**config.mk**
```make
export PLATFORM = ihp-sg13g2
export DESIGN_NAME = regfile_sb
export DESIGN_NICKNAME = d
export VERILOG_FILES = /design/src/rtl/regfile_pkg.sv /design/src/rtl/regfile_scoreboard.sv /design/src/rtl/regfile_sb.sv
export SDC_FILE = /design/constraint.sdc
export NUM_CORES = 2
export LEC_CHECK = 0
export ABC_AREA = 1
export BUFFER_PORTS_ARGS = -buffer_cell sg13g2_buf_2
export CORE_ASPECT_RATIO = 1.5
export CORE_MARGIN = 30
export CORE_UTILIZATION = 45
export DETAILED_ROUTE_END_ITERATION = 10
export HOLD_SLACK_MARGIN = 0.05
export PLACE_DENSITY = 0.76
export SETUP_SLACK_MARGIN = 0.4
export SKIP_CTS_REPAIR_TIMING = 1
export SLEW_MARGIN = 30
export SYNTH_ARGS = -nofsm -noshare
export SYNTH_HDL_FRONTEND = slang
export SYNTH_SLANG_ARGS = --single-unit
```
**constraint.sdc**
```tcl
create_clock -name clk -period 20.2 [get_ports clk]
set_clock_uncertainty 0.05 [all_clocks]
set_input_delay 4.04 -clock clk [delete_from_list [all_inputs] [get_ports clk]]
set_output_delay 4.04 -clock clk [all_outputs]
set_load 0.02 [all_outputs]
```
**src/rtl/regfile_pkg.sv**
```systemverilog
// Shared constants for the scoreboarded register file.
// Holds the default bus widths and the hardwired-zero register index.
package regfile_pkg;

    localparam int unsigned DEF_DATA_WIDTH = 32;
    localparam int unsigned DEF_ADDR_WIDTH = 5;
    localparam int unsigned ZERO_IDX       = 0;

endpackage

```
**src/rtl/regfile_scoreboard.sv**
```systemverilog
// Busy-bit scoreboard for the register file.
// Tracks registers awaiting a writeback and keeps a registered count of them.
module regfile_scoreboard
    import regfile_pkg::*;
#(
    parameter int unsigned ADDR_WIDTH = DEF_ADDR_WIDTH,
    parameter bit          ZERO_REG   = 1'b1,
    localparam int unsigned DEPTH     = 2 ** ADDR_WIDTH
) (
    input  logic                  clk,
    input  logic                  rst,
    input  logic                  we,
    input  logic [ADDR_WIDTH-1:0] rd,
    input  logic                  sb_set,
    input  logic [ADDR_WIDTH-1:0] sb_rd,
    output logic [DEPTH-1:0]      busy,
    output logic [ADDR_WIDTH:0]   pending
);

    localparam logic [ADDR_WIDTH-1:0] ZIDX = ADDR_WIDTH'(ZERO_IDX);

    logic [DEPTH-1:0]    busy_q, busy_d;
    logic [ADDR_WIDTH:0] pending_q, pending_d;
    logic                set_ok;

    assign set_ok = sb_set && !(ZERO_REG && (sb_rd == ZIDX));

    always_comb begin
        busy_d = busy_q;
        if (we) begin
            busy_d[rd] = 1'b0;
        end
        // The set is applied after the clear so a new producer wins a collision.
        if (set_ok) begin
            busy_d[sb_rd] = 1'b1;
        end
    end

    always_comb begin
        pending_d = '0;
        for (int i = 0; i < DEPTH; i++) begin
            pending_d = pending_d + {{ADDR_WIDTH{1'b0}}, busy_d[i]};
        end
    end

    always_ff @(posedge clk or posedge rst) begin
        if (rst) begin
            busy_q    <= '0;
            pending_q <= '0;
        end else begin
            busy_q    <= busy_d;
            pending_q <= pending_d;
        end
    end

    assign busy    = busy_q;
    assign pending = pending_q;

endmodule

```
**src/rtl/regfile_sb.sv**
```systemverilog
// Two-read, one-write register file with optional write bypass and a
// busy-bit scoreboard that raises stall for reads of not-yet-written registers.
module regfile_sb
    import regfile_pkg::*;
#(
    parameter int unsigned DATA_WIDTH = DEF_DATA_WIDTH,
    parameter int unsigned ADDR_WIDTH = DEF_ADDR_WIDTH,
    parameter bit          ZERO_REG   = 1'b1,
    parameter bit          BYPASS     = 1'b1
) (
    input  logic                  clk,
    input  logic                  rst,
    input  logic                  we,
    input  logic [ADDR_WIDTH-1:0] rd,
    input  logic [DATA_WIDTH-1:0] data,
    input  logic [ADDR_WIDTH-1:0] rs,
    input  logic [ADDR_WIDTH-1:0] rt,
    output logic [DATA_WIDTH-1:0] a,
    output logic [DATA_WIDTH-1:0] b,
    input  logic                  sb_set,
    input  logic [ADDR_WIDTH-1:0] sb_rd,
    output logic                  stall,
    output logic [ADDR_WIDTH:0]   pending
);

    localparam int unsigned           DEPTH = 2 ** ADDR_WIDTH;
    localparam logic [ADDR_WIDTH-1:0] ZIDX  = ADDR_WIDTH'(ZERO_IDX);

    logic [DATA_WIDTH-1:0] mem_q [DEPTH];
    logic [DEPTH-1:0]      busy;
    logic                  rd_zero, wen;
    logic                  fwd_a, fwd_b;
    logic [DATA_WIDTH-1:0] rdata_a, rdata_b;

    assign rd_zero = ZERO_REG && (rd == ZIDX);
    assign wen     = we && !rd_zero;

    always_ff @(posedge clk or posedge rst) begin
        if (rst) begin
            for (int i = 0; i < DEPTH; i++) begin
                mem_q[i] <= '0;
            end
        end else if (wen) begin
            mem_q[rd] <= data;
        end
    end

    regfile_scoreboard #(
        .ADDR_WIDTH (ADDR_WIDTH),
        .ZERO_REG   (ZERO_REG)
    ) u_scoreboard (
        .clk     (clk),
        .rst     (rst),
        .we      (wen),
        .rd      (rd),
        .sb_set  (sb_set),
        .sb_rd   (sb_rd),
        .busy    (busy),
        .pending (pending)
    );

    assign fwd_a = BYPASS && wen && (rd == rs);
    assign fwd_b = BYPASS && wen && (rd == rt);

    assign rdata_a = (ZERO_REG && (rs == ZIDX)) ? '0 : mem_q[rs];
    assign rdata_b = (ZERO_REG && (rt == ZIDX)) ? '0 : mem_q[rt];

    // Forwarded data is masked during reset so the read ports read zero.
    always_comb begin
        a = '0;
        b = '0;
        if (!rst) begin
            a = fwd_a ? data : rdata_a;
            b = fwd_b ? data : rdata_b;
        end
    end

    assign stall = !rst && ((busy[rs] && !fwd_a) || (busy[rt] && !fwd_b));

endmodule

```
==> run summary <==
• max cap viols: 0
• fraction of final layout cells sized beyond drive strength 1: 4.49%
• H-Tree Depth: 5
• actual transition at the worst max-transition pin: 861 ps
• global placer's final weighted congestion: 0.585
• register-to-register setup slack: 17,350 ps
• final HPWL from detailed placement: 250,000 um
• total CTS buffers: 178
• DRC Markers: 0
• Tapcells: 0
• Fin Setup TNS: 0 ps
• number of inserted filler cells in the final layout: 13,696
• summed instance area of the synthesized netlist: 108,000 um^2
• pins over their fanout limit: 2
• clock latency on the worst-skew pair: 430 ps
• CTS tree: done
• setup repair after global routing missed its margin: false
• count of mapped cells out of synthesis: 7,918
• reg-to-reg startpoint: u_scoreboard.busy[1]
• clock sink count: 1,029
• nature of the critical path startpoint: primary input
• first-iteration detailed-routing DRC count: 6,842
• power density of the placed cells: 53.8 nW/um^2
• critical path fanouts, max: 8
• routed vias: 65,439
• Area Overhead vs Synth: 11.2%
• die area: 304,000 um^2
• number of antenna violations at the first check in global routing: 6
• die height: 660 um
• post-place instance area: 112,000 um^2
• Max IR drop VDD: 0.00206 V
• pin count of the biggest net entering global routing: 17
• fin area: 120,000 um^2
• violated checks: max-fanout violations
• total wirelength of the detailed-routed design: 325,000 um
• vias in the first global route: 58,936
• final count of hold timing violations: 0
• Critical Path Sink Type: primary output
• outcome: finished, violations left
• number of iterations in the first detailed-routing pass: 5
• Worst Path Arrival: 7180 ps
• Syn. warnings: 1
• critical path required time: 16,110 ps
• clock-pin transition on the worst setup and hold timing paths: 20 ps
• critical path class: primary input to primary output
• max-slew headroom at the worst pin: 65.7%
• nets: 8,675
• final slew viol count: 0
• reg2reg path depth: 23
• maximum clock frequency: 88.7 MHz
• Endpoint, Worst Hold: mem_q[821]
• Min-Delay Startpoint: mem_q[821]
• Initial Utilization: 45.3%
• number of placement rows: 158
• drt wl/cell: 37.7 um
• Post-Syn Nets: 7,974
• Synth Area per Inst: 13.6 um^2
• worst slack at placement: 9020 ps
• FF+latch count, synth: 1,029
• Avg Vias per Cell: 7.59
• setup ws final: 8930 ps
• number of distinct library cell variants in the gate-level netlist after synthesis: 35
• total global routing overflow: 0
• maximum buffer depth of the clock tree: 4
• worst flop-to-flop path endpoint: u_scoreboard.pending[3]
• Clk Tree Root Cell: sg13g2_buf_16
• all-layer global routing usage: 13.4%
• post-layout min period: 11,270 ps
• final cycle utilization of the critical path: 55.8%
• Std-Cell Core Area: 239,000 um^2
• LEAKAGE: 8080 nW
• post-route antenna net violation count: 0
• wire length of the first global-routing pass: 467,000 um
• hold crit path type: register to register
• Die X: 460 um
• sequential cell area fraction in the yosys report: 46.7%
• worst hold path depth: 2
• Top Ports: 127
• final-report setup violation count: 0
• port buffer count: 126
-- cells by family after synthesis --
family	after synthesis	share of synthesized area, %
flops	1029	46.7
compound gates	3085	26.5
simple gates	2299	17.3
buf+inv	1468	8.93
other cells	1	0.00672
xor+xnor	36	0.484
-- cells in the final DEF (no fill, tap or decap) --
master / instances
sg13g2_a21o_1: 129
sg13g2_a21oi_1: 1030
sg13g2_a21oi_2: 4
sg13g2_a221oi_1: 5
sg13g2_a22oi_1: 87
sg13g2_and2_1: 14
sg13g2_and3_1: 2
sg13g2_antennanp: 7
sg13g2_buf_1: 1191
sg13g2_buf_16: 179
sg13g2_buf_2: 126
sg13g2_buf_8: 1
sg13g2_dfrbpq_1: 1029
sg13g2_inv_1: 652
sg13g2_inv_2: 14
sg13g2_inv_4: 6
sg13g2_nand2_1: 1284
sg13g2_nand2_2: 34
sg13g2_nand2b_1: 93
sg13g2_nand2b_2: 1
sg13g2_nand3_1: 502
sg13g2_nand3b_1: 19
sg13g2_nand4_1: 137
sg13g2_nor2_1: 167
sg13g2_nor2_2: 10
sg13g2_nor2b_1: 13
sg13g2_nor2b_2: 2
sg13g2_nor3_1: 8
sg13g2_nor3_2: 9
sg13g2_nor4_1: 2
sg13g2_nor4_2: 1
sg13g2_o21ai_1: 1830
sg13g2_or4_1: 1
sg13g2_tielo: 1
sg13g2_xnor2_1: 23
sg13g2_xor2_1: 13
-- Yosys cell counts --
cell             count  share of area (%)
sg13g2_nand3b_1     19               0.22
sg13g2_inv_1       653                3.3
sg13g2_nand3_1     502                4.2
sg13g2_and3_1        2              0.024
sg13g2_inv_2        13              0.087
sg13g2_nor2b_2       2              0.024
sg13g2_a22oi_1      87               0.87
sg13g2_nor2_1      167                1.1
sg13g2_buf_1       774                5.2
sg13g2_nand4_1     137                1.4
sg13g2_a21o_1      129                1.5
sg13g2_xor2_1       13               0.17
sg13g2_dfrbpq_1   1029                 47
sg13g2_nor4_2        1              0.020
sg13g2_nand2b_2      1              0.013
sg13g2_buf_4         4              0.054
sg13g2_a21oi_2       4              0.054
sg13g2_or4_1         1              0.013
sg13g2_xnor2_1      23               0.31
sg13g2_a221oi_1      5              0.067
sg13g2_and2_1       14               0.12
sg13g2_inv_4         6              0.060
sg13g2_nor2_2       10               0.10
sg13g2_buf_2        12               0.10
sg13g2_tielo         1             0.0067
sg13g2_a21oi_1    1030                8.7
sg13g2_nor2b_1      13               0.11
sg13g2_nand2_2      34               0.34
sg13g2_buf_8         6               0.13
sg13g2_nor4_1        2              0.020
sg13g2_nand2_1    1284                8.6
sg13g2_nor3_2        9               0.14
sg13g2_o21ai_1    1830                 15
sg13g2_nor3_1        8              0.067
sg13g2_nand2b_1     93               0.78
-- routing by layer --
metal / track usage, % / vias to the layer above / part of all wire (%) / wire (um)
Metal3: 20.1 / 5515 / 42 / 135000
Metal1: - / 29008 / - / -
Metal5: 0.336 / - / 1.3 / 4300
Metal2: 31.6 / 30546 / 42 / 138000
Metal4: 2.73 / 370 / 15 / 47900
-- sequential cells by signal, indices dropped and copies added (netlist names) --
signal and cells:
mem_q 992, u_scoreboard.busy 31, u_scoreboard.pending 6
-- power by group --
part / switching [mW] / internal, mW / total (mW)
Clock: 0.660 / 1.29 / 1.96
Combinational: 0.662 / 0.368 / 1.03
Sequential: 0.181 / 3.29 / 3.47
-- worst max-delay path by stage --
stage / startpoint / to / slack, ps / depth (start not counted)
2_1_floorplan: rst / mem_q[0] / 7010 / 3
3_3_place_gp: rd[3] / a[17] / 9090 / 13
3_5_place_dp: rs[4] / a[17] / 9020 / 10
4_1_cts: rs[4] / a[17] / 9010 / 10
5_1_grt: rs[2] / a[5] / 8890 / 19
6_report: rs[4] / a[17] / 8930 / 10
-- stage by stage --
step	instances	utilization, %	total power, mW	hold WS, ps
after floorplan	7918	-	4.25	218
after global placement	8439	46.9	4.44	227
after detailed placement	8439	46.9	4.48	231
after CTS	8619	50.3	6.41	239
after global routing	8626	50.3	6.65	247
final	8626	50.3	6.46	237
-- cell type report --
class,count,area [um^2],share of cell area [%]
timing repair buffer,1317,9790,8.15
inverter,672,3720,3.10
antenna,7,38.1,0.0317
sequential,1029,50400,42.0
clock buffer,180,8140,6.79
multi-input combinational,5420,47900,39.9
tie,1,7.26,0.00605
-- worst max-delay path: stages --
cell and delay [ps]:
sg13g2_buf_2 230, sg13g2_nor2_1 300, sg13g2_nand3_1 100, sg13g2_nand2_1 590, sg13g2_inv_1 520, sg13g2_buf_1 380
sg13g2_buf_1 300, sg13g2_nand4_1 410, sg13g2_a21oi_1 150, sg13g2_buf_2 140
Note: power is estimated with default switching activity, not from simulation.
